### src/rtl/reg_context_unit.sv
// Register-context sequencer: spills general registers FIRST_REG..LAST_REG to a
// contiguous memory block (save) or reloads them from it (restore).
module reg_context_unit #(
    parameter int DATA_W    = 32,
    parameter int REG_AW    = 6,
    parameter int ADDR_W    = 32,
    parameter int FIRST_REG = 1,
    parameter int LAST_REG  = 63
) (
    input  logic              Clock,
    input  logic              Reset,
    input  logic              Start,
    input  logic              Mode,
    input  logic [ADDR_W-1:0] Base_Addr,
    output logic              Busy,
    output logic              Done,
    output logic [REG_AW-1:0] Reg_Sel,
    input  logic [DATA_W-1:0] Reg_Data,
    output logic              Reg_Write,
    output logic [DATA_W-1:0] Write_Data,
    output logic [ADDR_W-1:0] Mem_Addr,
    output logic              Mem_Write,
    output logic [DATA_W-1:0] Mem_Wdata,
    output logic              Mem_Read,
    input  logic              Mem_Ready,
    input  logic [DATA_W-1:0] Mem_Rdata,
    output logic [2:0]        Dbg_State
);

    // Handshake: a memory request (Mem_Write or Mem_Read) is held unchanged until
    // the cycle Mem_Ready is high; that edge completes it. Read data arrives the
    // following cycle. Reg_Write is a single-cycle strobe with no back-pressure.

    typedef enum logic [2:0] {
        S_IDLE    = 3'd0,
        S_SAVE    = 3'd1,
        S_RD_REQ  = 3'd2,
        S_RD_WAIT = 3'd3,
        S_WR_REG  = 3'd4,
        S_DONE    = 3'd5
    } state_t;

    localparam logic [REG_AW-1:0] FIRST_IDX = REG_AW'(FIRST_REG);
    localparam logic [REG_AW-1:0] LAST_IDX  = REG_AW'(LAST_REG);

    state_t              r_state;
    logic [REG_AW-1:0]   r_idx;
    logic [DATA_W-1:0]   r_data;
    logic                r_mode;
    logic [ADDR_W-1:0]   r_base;

    logic [REG_AW-1:0]   w_offset;
    logic [ADDR_W-1:0]   w_slot;
    logic                w_last;

    assign w_offset = r_idx - FIRST_IDX;
    assign w_slot   = r_base + ADDR_W'(w_offset);
    assign w_last   = (r_idx == LAST_IDX);

    always_ff @(posedge Clock) begin
        if (Reset) begin
            r_state <= S_IDLE;
            r_idx   <= FIRST_IDX;
            r_data  <= '0;
            r_mode  <= 1'b0;
            r_base  <= '0;
        end else begin
            case (r_state)
                S_IDLE: begin
                    if (Start) begin
                        r_mode  <= Mode;
                        r_base  <= Base_Addr;
                        r_idx   <= FIRST_IDX;
                        r_state <= Mode ? S_RD_REQ : S_SAVE;
                    end
                end
                S_SAVE: begin
                    if (Mem_Ready) begin
                        if (w_last) begin
                            r_state <= S_DONE;
                        end else begin
                            r_idx <= r_idx + 1'b1;
                        end
                    end
                end
                S_RD_REQ: begin
                    if (Mem_Ready) begin
                        r_state <= S_RD_WAIT;
                    end
                end
                S_RD_WAIT: begin
                    r_data  <= Mem_Rdata;
                    r_state <= S_WR_REG;
                end
                S_WR_REG: begin
                    if (w_last) begin
                        r_state <= S_DONE;
                    end else begin
                        r_idx   <= r_idx + 1'b1;
                        r_state <= S_RD_REQ;
                    end
                end
                S_DONE: begin
                    r_state <= S_IDLE;
                end
                default: begin
                    r_state <= S_IDLE;
                end
            endcase
        end
    end

    // Mem_Wdata forwards the register file's read data for Reg_Sel, which is
    // itself registered, so no input-to-output path exists outside that read.
    always_comb begin
        Busy       = 1'b0;
        Done       = 1'b0;
        Reg_Sel    = '0;
        Reg_Write  = 1'b0;
        Write_Data = '0;
        Mem_Addr   = '0;
        Mem_Write  = 1'b0;
        Mem_Wdata  = '0;
        Mem_Read   = 1'b0;
        case (r_state)
            S_SAVE: begin
                Busy      = 1'b1;
                Reg_Sel   = r_idx;
                Mem_Addr  = w_slot;
                Mem_Write = ~r_mode;
                Mem_Wdata = Reg_Data;
            end
            S_RD_REQ: begin
                Busy     = 1'b1;
                Mem_Addr = w_slot;
                Mem_Read = r_mode;
            end
            S_RD_WAIT: begin
                Busy = 1'b1;
            end
            S_WR_REG: begin
                Busy       = 1'b1;
                Reg_Sel    = r_idx;
                Reg_Write  = 1'b1;
                Write_Data = r_data;
            end
            S_DONE: begin
                Done = 1'b1;
            end
            default: begin
                Busy = 1'b0;
            end
        endcase
    end

    assign Dbg_State = r_state;

endmodule

### config.mk
export PLATFORM = ihp-sg13g2
export DESIGN_NAME = reg_context_unit
export DESIGN_NICKNAME = d
export VERILOG_FILES = /design/src/rtl/reg_context_unit.sv
export SDC_FILE = /design/constraint.sdc
export NUM_CORES = 1
export LEC_CHECK = 0
export ABC_AREA = 1
export BUFFER_PORTS_ARGS = -buffer_cell sg13g2_buf_2
export CAP_MARGIN = 20
export CORE_UTILIZATION = 53
export DETAILED_ROUTE_END_ITERATION = 6
export HOLD_SLACK_MARGIN = 0.12
export PLACE_DENSITY = 0.88
export SYNTH_ARGS = -nofsm -noshare
export SYNTH_HDL_FRONTEND = slang
export SYNTH_SLANG_ARGS = --single-unit
### constraint.sdc
create_clock -name Clock -period 4 [get_ports Clock]
set_clock_uncertainty 0.15 [all_clocks]
set_input_delay 0.2 -clock Clock [delete_from_list [all_inputs] [get_ports Clock]]
set_output_delay 0.2 -clock Clock [all_outputs]
set_load 0.01 [all_outputs]
==> flow_summary_export.csv, run 1 <==
group,metric,value,unit
run,maxCapViolCount,0,
cts,ctsResizeCount,0,
timing,tightest_slew,336,ps
setup_path,cp-start-kind,"flip-flop",
synthesis,ys_seq_elements,74,
die,core,0.0142,mm^2
final_layout,drive_gt1_frac,0.250,
routing,antenna_left,0,
grt,grt_util_all_layers,0.134,
cts,htree_num_levels,4,
timing,period_minus_slack,3660,ps
timing,setup_viol,0,
timing,timing.fmax,273,MHz
cts,clock-sinks,74,
die,die_area,0.0244,mm^2
synthesis,synth.area.top_cells,"dfrbpq_1, a21oi_1, o21ai_1",
cts,clock-root-buffer,"buf_4",
worst_hold_path,worst_hold_path_type,"reg -> reg",
final_layout,antennaDiodeCount,0,
routing,first_pass_iters,5,
timing,maxSlewHeadroom,0.866,
routing,drc,0,
synthesis,yosysSeqAreaShare,0.465,
final_layout,fill_cells,497,
timing,slew_violations,0,
setup_path,cp.arrival,3310,ps
die,nWellTaps,0,
routing,top_layer_used,"Metal5",
routing,drt-total-wl,24.6,mm
routing,wire_per_inst,25.3,um
die,start_util,0.550,
outcome,violations,"max-fanout violations",
cts,clk_latency,330,ps
synthesis,yosysWarnings,1,
routing,num_vias,5512,
die,die_w,156,um
power_and_ir_drop,power.density,229,mW/mm^2
synthesis,postSynthCellCount,579,
final_layout,area_growth_syn_to_layout,53.0,%
timing,fin_tns_setup,0,ps
placed_design,place.gp.congestion,0.556,
routing,drt_iter0_markers,542,
setup_path,worst_setup_path_end_kind,"output pin",
routing,wl_metal3,8.94,mm
synthesis,synth_top_cell_area_share,0.465,
grt,grt_max_degree,17,
synthesis,syn-cell-area,0.00779,mm^2
grt,grt_pass1_wl,36.9,mm
timing,drv_fanout,1,
timing,hold_violations,0,
die,io_pins,211,
synthesis,synth_top_cell_by_area,"dfrbpq_1",
synthesis,syn_avg_cell_area,13.5,um^2
placed_design,portBuffers,210,
cts,cts_buffers,17,
cts,path_clk_slew,30,ps
timing,fin_crit_sh,0.914,
setup_path,worstPathRequired,3650,ps
routing,routed_via_density,5.67,
grt,antenna_found_initial,0,
power_and_ir_drop,p_leak,249,nW
routing,wl_metal4,2.00,mm
cts,cts_tree,"built",
cts,clockBufferDepth,2,
grt,grt_pass1_vias,5326,
die,fp.dieH,156,um
die,rows,31,
timing,rsz0062_at_grt,"no",
power_and_ir_drop,peakVddDrop,4030,uV
placed_design,hpwlAfterDp,17.0,mm
routing,drt-metal2-wl,13.6,mm
final_layout,post-route-util,0.841,
grt,grt_overflow_total,0,
final_layout,fin_nets,1069,
setup_path,critPathMaxFanout,5,
outcome,status,"complete, but fails checks",
setup_path,worstSetupPathType,"reg -> out",
synthesis,yosysUniqueCellTypes,23,
==> what timing repair did <==
item | CTS | global route
endpoints found under the hold margin | 73 | 0
hold buffers | 71 | 0
setup endpoints to repair | 0 | 4
setup buffers | 0 | 3
==> layout make-up <==
cell class / count / area (um^2) / area share
clock buffer: 17 / 392 / 0.0329
timing repair buffer: 330 / 3420 / 0.287
inverter: 94 / 512 / 0.0429
clock inverter: 6 / 32.7 / 0.00274
sequential: 74 / 3630 / 0.304
multi-input combinational: 377 / 3400 / 0.285
tie: 74 / 537 / 0.0450
==> sequential cells by signal, summed over array words and instances (netlist names) <==
signal	cells
r_data	32
Dbg_State	3
r_base	32
r_mode	1
r_idx	6
==> where the power goes <==
| part | internal [mW] | switching, mW |
|---|---|---|
| logic | 0.358 | 0.520 |
| registers | 1.25 | 0.0863 |
| clock network | 0.305 | 0.205 |
| total | 1.91 | 0.812 |
==> cells in the mapped netlist <==
master,n
buf_1,32
nand2_2,6
xor2_1,1
nor2b_2,1
nand3_1,6
o21ai_1,82
nor3_2,4
xnor2_1,6
nand4_1,3
dfrbpq_1,74
a21oi_2,1
nor3_1,28
a221oi_1,1
tiehi,1
nor2b_1,70
and3_1,4
nand2_1,23
nor2_1,52
nor2_2,3
and2_1,4
buf_4,1
inv_1,94
a21oi_1,82
==> layer usage <==
layer	GRT usage	vias up
Metal2	0.379	2541
Metal3	0.173	344
Metal1	-	2625
Metal5	0	-
Metal4	0.0105	2
==> worst max-delay path, cell delays in order (launching register included) <==
cell and delay, ps:
dfrbpq_1 240, nand2_2 90, inv_1 60, nor2_1 60, nor2_2 80, a21oi_2 40
o21ai_1 170, nand2_2 80, nand2_2 50, nand2_2 60, nand3_1 70, nand4_1 200
nor3_2 180, nand4_1 180, buf_2 140, nor3_2 150, nand4_1 230, nor3_2 180
nand3_1 240, nor3_2 190, nand2_2 80, nand2_1 40, nor2b_2 90, buf_2 80
==> metrics by stage <==
| stage | power [mW] | hold WS, ps | area, um^2 | setup WS [ps] | cells |
|---|---|---|---|---|---|
| after floorplan | 1.81 | 114 | 8320 | 1380 | 652 |
| after global placement | 2.10 | 132 | 10300 | 1020 | 875 |
| after detailed placement | 2.14 | 142 | 10300 | 745 | 875 |
| after CTS | 2.69 | 152 | 11900 | 328 | 969 |
| after global routing | 2.86 | 165 | 11900 | 32.9 | 972 |
| final | 2.73 | 154 | 11900 | 342 | 972 |
==> cells in the final DEF, fill, tap and decap left out, drive strengths merged, types with 3 or more instances in the layout <==
master / count
o21ai: 82
buf: 276
dlygate4sd3: 71
nor3: 32
xnor2: 6
nand3: 6
a21oi: 83
inv: 100
nand4: 3
dfrbpq: 74
nor2: 55
and2: 4
nand2: 29
nor2b: 71
and3: 4
tiehi: 74
==> path summary, 6_finish.rpt <==
| kind | start | slack (ps) | endpoint | cells after the start |
|---|---|---|---|---|
| setup / recovery | r_idx[0] | 340 | Mem_Addr[31] | 23 |
| hold / removal | r_base[2] | 150 | r_base[2] | 2 |
| setup reg to reg | Dbg_State[0] | 2070 | r_base[25] | 8 |
| hold reg to reg | r_base[2] | 150 | r_base[2] | 2 |
==> cell families after synthesis <==
family	count (synthesis)	synth area share
other	1	0.000931
DFF	74	0.465
xor gates and xnor gates	7	0.0130
buffers and inverters	127	0.0973
AOI/OAI and AO/OA	166	0.195
and+or+nand+nor	204	0.229
No activity file was read; power rests on OpenSTA's default activity.
==> run 2, diff against run 1 <==
--- a/config.mk
+++ b/config.mk
@@ -5,13 +5,12 @@
 export SDC_FILE = /design/constraint.sdc
 export NUM_CORES = 1
 export LEC_CHECK = 0
-export ABC_AREA = 1
 export BUFFER_PORTS_ARGS = -buffer_cell sg13g2_buf_2
 export CAP_MARGIN = 20
-export CORE_UTILIZATION = 53
+export CORE_UTILIZATION = 56
 export DETAILED_ROUTE_END_ITERATION = 6
 export HOLD_SLACK_MARGIN = 0.12
-export PLACE_DENSITY = 0.88
+export PLACE_DENSITY = 0.89
 export SYNTH_ARGS = -nofsm -noshare
 export SYNTH_HDL_FRONTEND = slang
 export SYNTH_SLANG_ARGS = --single-unit
==> run 2 against run 1 <==
The flow still finishes with violations (max-fanout violations). Global-route usage down 0.68 points. Setup slack improved by 540 ps. Combinational power is 43% lower. Power is 22% lower. Worst hold slack got worse by 15 ps. Via count up 7.2%. Utilization decreased by 3.1 points. Register-to-register slack gained 60 ps. Clock power barely moved. Final cell count up 5.9%. Critical path depth shrank 11. Non-clock buffer count is 8 higher. Critical path type unchanged.
==> flow_summary_export.csv, run 2 <==
group,metric,value,unit
outcome,status,"complete, but fails checks",
outcome,violations,"max-fanout violations",
placed_design,hpwlAfterDp,18.9,mm
power_and_ir_drop,peakVddDrop,3550,uV
synthesis,synth.area.top_cells,"dfrbpq_1, nand2_1, a21oi_1",
setup_path,cp.arrival,2770,ps
cts,clockBufferDepth,2,
synthesis,synth_top_cell_area_share,0.402,
die,rows,33,
routing,drt-metal2-wl,14.2,mm
power_and_ir_drop,finalPower,2.13,mW
synthesis,yosysSeqAreaShare,0.402,
grt,grt_pass1_wl,38.6,mm
setup_path,critical-path-slowest-cell,"a221oi_1",
setup_path,critical_path.cell_chain,"buf_1, or4_1, xnor2_1, a21oi_1, and2_1, a221oi_1, buf_1, buf_1, buf_1, o21ai_1, a21oi_1, buf_2",
routing,num_vias,5910,
synthesis,yosysMostFrequentCell,"nand2_1",
placed_design,portBuffers,210,
synthesis,ys_seq_elements,74,
timing,fin_tns_setup,0,ps
cts,postCtsSetupRepairBufs,0,
synthesis,yosysUniqueCellTypes,37,
synthesis,synthFlopType,"dfrbpq_1",
worst_hold_path,hold_path_depth,5,
final_layout,fill_cells,647,
routing,top_layer_used,"Metal5",
cts,clk_latency,330,ps
routing,drc,0,
setup_path,crit_path_max_incr_delay,430,ps
die,die_w,162,um
grt,grt_util_all_layers,0.128,
setup_path,worst_setup_path_end_kind,"output pin",
worst_hold_path,worst_hold_path_type,"in -> reg",
synthesis,synthMuxAreaShare,0.00402,
final_layout,final_common_cell,"buf_2",
setup_path,path_common_cell,"buf_1",
placed_design,pre_cts_ws,1300,ps
setup_path,worstPathRequired,3650,ps
routing,antenna_left,0,
final_layout,final_cell_mix,"buf_2, nand2_1, a21oi_1, and2_1",
final_layout,antennaDiodeCount,0,
run,maxCapViolCount,0,
final_layout,post-route-util,0.810,
final_layout,drive_gt1_frac,0.229,
cts,htree_num_levels,4,
grt,grt_pass1_vias,5556,
cts,cts_buffers,17,
timing,maxSlewHeadroom,0.791,
grt,grt_overflow_total,0,
timing,hold_violations,0,
routing,wire_per_inst,24.6,um
die,start_util,0.573,
grt,grt_max_degree,17,
setup_path,cp-start-kind,"flip-flop",
timing,rsz0062_at_grt,"no",
timing,drv_fanout,1,
routing,wl_metal4,1.67,mm
routing,drt_iter0_markers,628,
synthesis,synth_top_cell_by_area,"dfrbpq_1",
timing,tightest_slew,523,ps
setup_path,r2r-end,"r_base[14]",
timing,slew_violations,0,
setup_path,critPathMaxFanout,8,
synthesis,syn-cell-area,0.00903,mm^2
die,nWellTaps,0,
timing,setup_ws,881,ps
setup_path,rr_worst_depth,7,
synthesis,postSynthCellCount,655,
cts,cts_tree,"built",
timing,period_minus_slack,3120,ps
synthesis,yosysWarnings,1,
synthesis,synth-compound-area-share,0.158,
final_layout,reg_top3,"r_base: 32 flops, r_data: 32 flops, r_idx: 6 flops",
cts,clock-root-buffer,"buf_4",
final_layout,fin_nets,1126,
power_and_ir_drop,p_leak,284,nW
placed_design,place.gp.congestion,0.565,
cts,ctsResizeCount,0,
worst_hold_path,holdPathEnd,"r_base[27]",
cts,clock-sinks,74,
timing,setup_viol,0,
final_layout,area_growth_syn_to_layout,41.2,%
setup_path,rr_startpoint,"Dbg_State[0]",
worst_hold_path,hp-start,"Start",
synthesis,synthTopCellsByCount,"nand2_1, a21oi_1, and2_1, dfrbpq_1, buf_1",
cts,path_clk_slew,30,ps
timing,fin_crit_sh,0.780,
timing,timing.fmax,321,MHz
setup_path,rrSetupSlack,2130,ps
die,io_pins,211,
setup_path,worstSetupPathType,"reg -> out",
grt,antenna_found_initial,0,
routing,wl_metal3,9.43,mm
power_and_ir_drop,power.density,167,mW/mm^2
synthesis,synth_comb_area_leader,"simple AND/OR/NAND/NOR gates",
routing,routed_via_density,5.74,
synthesis,yosys.area_share.simple,0.329,
timing,hold_slack,139,ps
synthesis,syn_avg_cell_area,13.8,um^2
routing,first_pass_iters,5,
die,core,0.0157,mm^2
die,fp.dieH,162,um
synthesis,synth-xor-area-share,0.0257,
routing,drt-total-wl,25.4,mm
die,die_area,0.0262,mm^2
==> run 2: worst max-delay path by stage <==
| stage | from | endpoint | slack, ps | depth (start not counted) |
|---|---|---|---|---|
| after floorplan | r_idx[0] | Mem_Addr[9] | 2190 | 10 |
| after global placement | r_idx[2] | Mem_Addr[25] | 1480 | 12 |
| after detailed placement | r_idx[2] | Mem_Addr[25] | 1300 | 12 |
| after CTS | r_idx[2] | Mem_Addr[25] | 950 | 12 |
| after global routing | r_idx[2] | Mem_Addr[23] | 630 | 12 |
| final | r_idx[2] | Mem_Addr[23] | 880 | 12 |
==> run 2: repair_timing <==
action,4_1_cts,5_1_grt
endpoints found under the hold margin,68,0
endpoints found under the setup margin,0,0
hold buffers,67,0
==> run 2: cell families after synthesis <==
group | Yosys count
mux | 2
simple gates | 341
compound gates | 150
xor+xnor | 16
other cells | 1
buf+inv | 71
flops | 74
==> run 2: power breakdown <==
| part | switching, mW | internal (mW) |
|---|---|---|
| sequential | 0.0407 | 1.08 |
| combinational | 0.281 | 0.218 |
| clock | 0.203 | 0.305 |
==> run 2: area by class of cell <==
cell class / count / area (um^2) / share of cell area
clock inverters: 6 / 32.7 / 0.00256
flip-flops and latches: 74 / 3630 / 0.284
repair buffers: 338 / 3440 / 0.270
tie cells: 74 / 537 / 0.0421
inverters: 11 / 59.9 / 0.00470
clock buffers: 17 / 392 / 0.0307
multi-input cells: 509 / 4660 / 0.366
==> run 2: metrics by stage <==
stage,cell area (um^2),cells
2_1_floorplan,9560,728
6_report,12700,1029
3_3_place_gp,11200,939
3_5_place_dp,11200,939
5_1_grt,12700,1029
4_1_cts,12700,1029
==> run 2: layer usage <==
metal   up-vias  track usage
Metal1     2905            -
Metal2     2697        0.372
Metal3      302        0.162
Metal4        6      0.00277
Metal5        -            0
==> run 2: worst max-delay path, delay by kind of cell, from the launching register on <==
| kind | cells | cell delay (ps) |
|---|---|---|
| buf+inv | 5 | 860 |
| compound gates | 4 | 770 |
| simple gates | 2 | 380 |
| flops | 1 | 220 |
| xor+xnor | 1 | 200 |
==> run 3, diff against run 2 <==
--- a/config.mk
+++ b/config.mk
@@ -5,12 +5,13 @@
 export SDC_FILE = /design/constraint.sdc
 export NUM_CORES = 1
 export LEC_CHECK = 0
+export ABC_AREA = 1
 export BUFFER_PORTS_ARGS = -buffer_cell sg13g2_buf_2
 export CAP_MARGIN = 20
-export CORE_UTILIZATION = 56
+export CORE_UTILIZATION = 50
 export DETAILED_ROUTE_END_ITERATION = 6
 export HOLD_SLACK_MARGIN = 0.12
-export PLACE_DENSITY = 0.89
+export PLACE_DENSITY = 0.83
 export SYNTH_ARGS = -nofsm -noshare
 export SYNTH_HDL_FRONTEND = slang
 export SYNTH_SLANG_ARGS = --single-unit
==> constraint.sdc (replaced) <==
create_clock -name Clock -period 3.2 [get_ports Clock]
set_clock_uncertainty 0.15 [all_clocks]
set_input_delay 0.16 -clock Clock [delete_from_list [all_inputs] [get_ports Clock]]
set_output_delay 0.16 -clock Clock [all_outputs]
set_load 0.01 [all_outputs]
==> run 3 against run 2 <==
Global-route usage shrank 0.48 points. The flow finishes with violations (max-fanout violations, negative setup slack). Critical endpoint is now Mem_Addr[30]. Register-to-register slack lost 810 ps. Sequential cell count is the same. Final cell count shrank 2.5%. Power grew 62%. Clock-buffer cell count is the same. Largest power group unchanged. Critical path depth grew 11. Wire length shrank 4.2%. Sequential power grew 49%. Non-clock buffer count grew 23. Setup slack lost 1000 ps.
==> flow_summary_export.csv, run 3 (synthesis gave the netlist of run 1 again) <==
group,metric,value,unit
cts,htree_num_levels,4,
worst_hold_path,hp-start,"r_idx[4]",
grt,grt_pass1_wl,35.7,mm
power_and_ir_drop,internal_power,2.41,mW
timing,setup_viol,6,
setup_path,rr_startpoint,"Dbg_State[0]",
setup_path,path_common_cell,"nor3_2",
cts,cts_tree,"built",
placed_design,place.gp.congestion,0.556,
setup_path,critical_path.cell_chain,"nor2_2, nand2_2, nor2_2, nand2_1, xnor2_1, inv_1, nor2_1, inv_1, nand3_1, nand4_1, buf_1, nor3_2, nand4_1, nor3_2, nand4_1, nor3_2, nand3_1, buf_1, nor3_2, buf_2, o21ai_1, nor2b_1, buf_2",
final_layout,final_cell_mix,"buf_2, inv_1, o21ai_1, a21oi_1, buf_1",
setup_path,worstSetupPathDepth,23,
setup_path,worstPathRequired,2890,ps
final_layout,fin_nets,1100,
power_and_ir_drop,p_leak,283,nW
timing,maxSlewHeadroom,0.857,
placed_design,dp.cells,872,
setup_path,cp-start-kind,"flip-flop",
cts,clock-root-buffer,"buf_4",
timing,timing.fmax,300,MHz
power_and_ir_drop,peakVddDrop,8430,uV
routing,first_pass_iters,5,
grt,antenna_found_initial,0,
routing,antenna_left,0,
routing,wire_per_inst,24.2,um
final_layout,final_common_cell,"buf_2",
cts,path_clk_slew,30,ps
setup_path,critical-path-slowest-cell,"nand4_1",
routing,routed_via_density,5.53,
power_and_ir_drop,finalPower,3.45,mW
outcome,violations,"max-fanout violations, negative setup slack",
timing,tightest_slew,357,ps
outcome,status,"complete, but fails checks",
final_layout,antennaDiodeCount,0,
timing,slew_violations,0,
setup_path,crit_path_max_incr_delay,210,ps
timing,setup_ws,-137,ps
cts,clock-sinks,74,
setup_path,critPathMaxFanout,4,
power_and_ir_drop,power.density,282,mW/mm^2
setup_path,rrSetupSlack,1320,ps
routing,num_vias,5549,
cts,cts_buffers,17,
timing,period_minus_slack,3340,ps
final_layout,area_growth_syn_to_layout,57.1,%
cts,clk_latency,330,ps
placed_design,pre_cts_ws,149,ps
power_and_ir_drop,combPwrFrac,0.328,
final_layout,drive_gt1_frac,0.260,
power_and_ir_drop,clockPowerShare,0.186,
setup_path,cp.arrival,3030,ps
die,start_util,0.518,
routing,drt_iter0_markers,444,
final_layout,reg_top3,"r_base: 32 flops, r_data: 32 flops, r_idx: 6 flops",
grt,grt_max_degree,17,
grt,grt_pass1_vias,5254,
routing,drt-total-wl,24.3,mm
timing,hold_violations,0,
die,die_area,0.0255,mm^2
placed_design,portBuffers,210,
die,io_pins,211,
power_and_ir_drop,pwr-share-seq,0.486,
timing,drv_fanout,1,
worst_hold_path,worst_hold_path_type,"reg -> reg",
setup_path,rr_worst_depth,10,
timing,hold_slack,143,ps
die,die_w,160,um
setup_path,worst_setup_path_end_kind,"output pin",
die,core,0.0150,mm^2
final_layout,fin_area,0.0122,mm^2
grt,grt_util_all_layers,0.123,
run,maxCapViolCount,0,
placed_design,hpwlAfterDp,16.9,mm
placed_design,place_area,0.0103,mm^2
die,fp.dieH,160,um
setup_path,critical-path-top-delay-family,"simple AND/OR/NAND/NOR gates",
setup_path,path_buf_inv,6,
grt,grt_overflow_total,0,
timing,fin_crit_sh,1.04,
die,rows,32,
worst_hold_path,hold_path_depth,2,
setup_path,startpoint,"r_idx[1]",
power_and_ir_drop,switching_share,0.300,
timing,rsz0062_at_grt,"yes",
routing,drc,0,
final_layout,fin_cells,1003,
cts,clockBufferDepth,2,
setup_path,worstSetupPathType,"reg -> out",
power_and_ir_drop,switchingPower,1.03,mW
die,nWellTaps,0,
run 3: cell types whose count changed in the layout (fill, tap and decap cells not counted), moves of 12 or more:
cell,previous run,this run
nor2b_1,6,70
a21oi_1,96,82
or3_1,27,0
nor3_1,10,22
nand2_1,146,22
nor2_1,22,47
inv_1,17,99
buf_1,61,75
and2_1,81,3
o21ai_1,38,82
run 3: worst register-to-register path, stage delays in order, from the launching register on:
cell and delay (ps):
dfrbpq_1 240, nor2_1 90, nand2_1 140, inv_1 130
nor2_1 320, nor2_1 110, nand2_1 60, nand2_1 170
inv_1 140, nand3_1 120, a21oi_1 90
run 3: repair_timing:
| action | 4_1_cts | 5_1_grt |
|---|---|---|
| pin swaps | 8 | 14 |
| cloned | 0 | 0 |
| hold buffers | 73 | 0 |
| gates resized for setup | 2 | 17 |
| hold endpoints to repair | 74 | 0 |
| setup buffers | 26 | 18 |
| endpoints found under the setup margin | 6 | 16 |
run 3: power groups by stage:
stage	combinational, mW	clock, mW	sequential, mW
floorplan	0.615	0	1.65
global placement	0.956	0	1.67
detailed placement	0.988	0	1.68
CTS	1.06	0.648	1.67
global route	1.23	0.697	1.69
finish	1.13	0.642	1.67
run 3: per-layer routing:
layer	track usage	wire, um	vias to the layer above
Metal5	0	0	-
Metal4	0.0108	1820	0
Metal3	0.161	9000	313
Metal2	0.344	13500	2554
Metal1	-	-	2682
run 3: stage by stage:
| step | setup TNS (ps) | util |
|---|---|---|
| 6_report | -388 | 0.814 |
| 5_1_grt | -2350 | 0.814 |
| 4_1_cts | 0 | 0.805 |
| 3_5_place_dp | 0 | 0.684 |
| 3_3_place_gp | 0 | 0.684 |
| 2_1_floorplan | 0 | - |
run 3: worst paths after layout:
kind                                endpoint
worst min-delay path                r_idx[4]
worst max register to register      r_idx[1]
worst max-delay path            Mem_Addr[30]
worst min register to register      r_idx[4]
run 3: area by class of cell:
class / count / area, um^2
repair buffers: 361 / 3670
flip-flops and latches: 74 / 3630
multi-input cells: 377 / 3470
fillers: 579 / 2800
tie cells: 74 / 537
inverters: 94 / 513
clock buffers: 17 / 392
clock inverters: 6 / 32.7
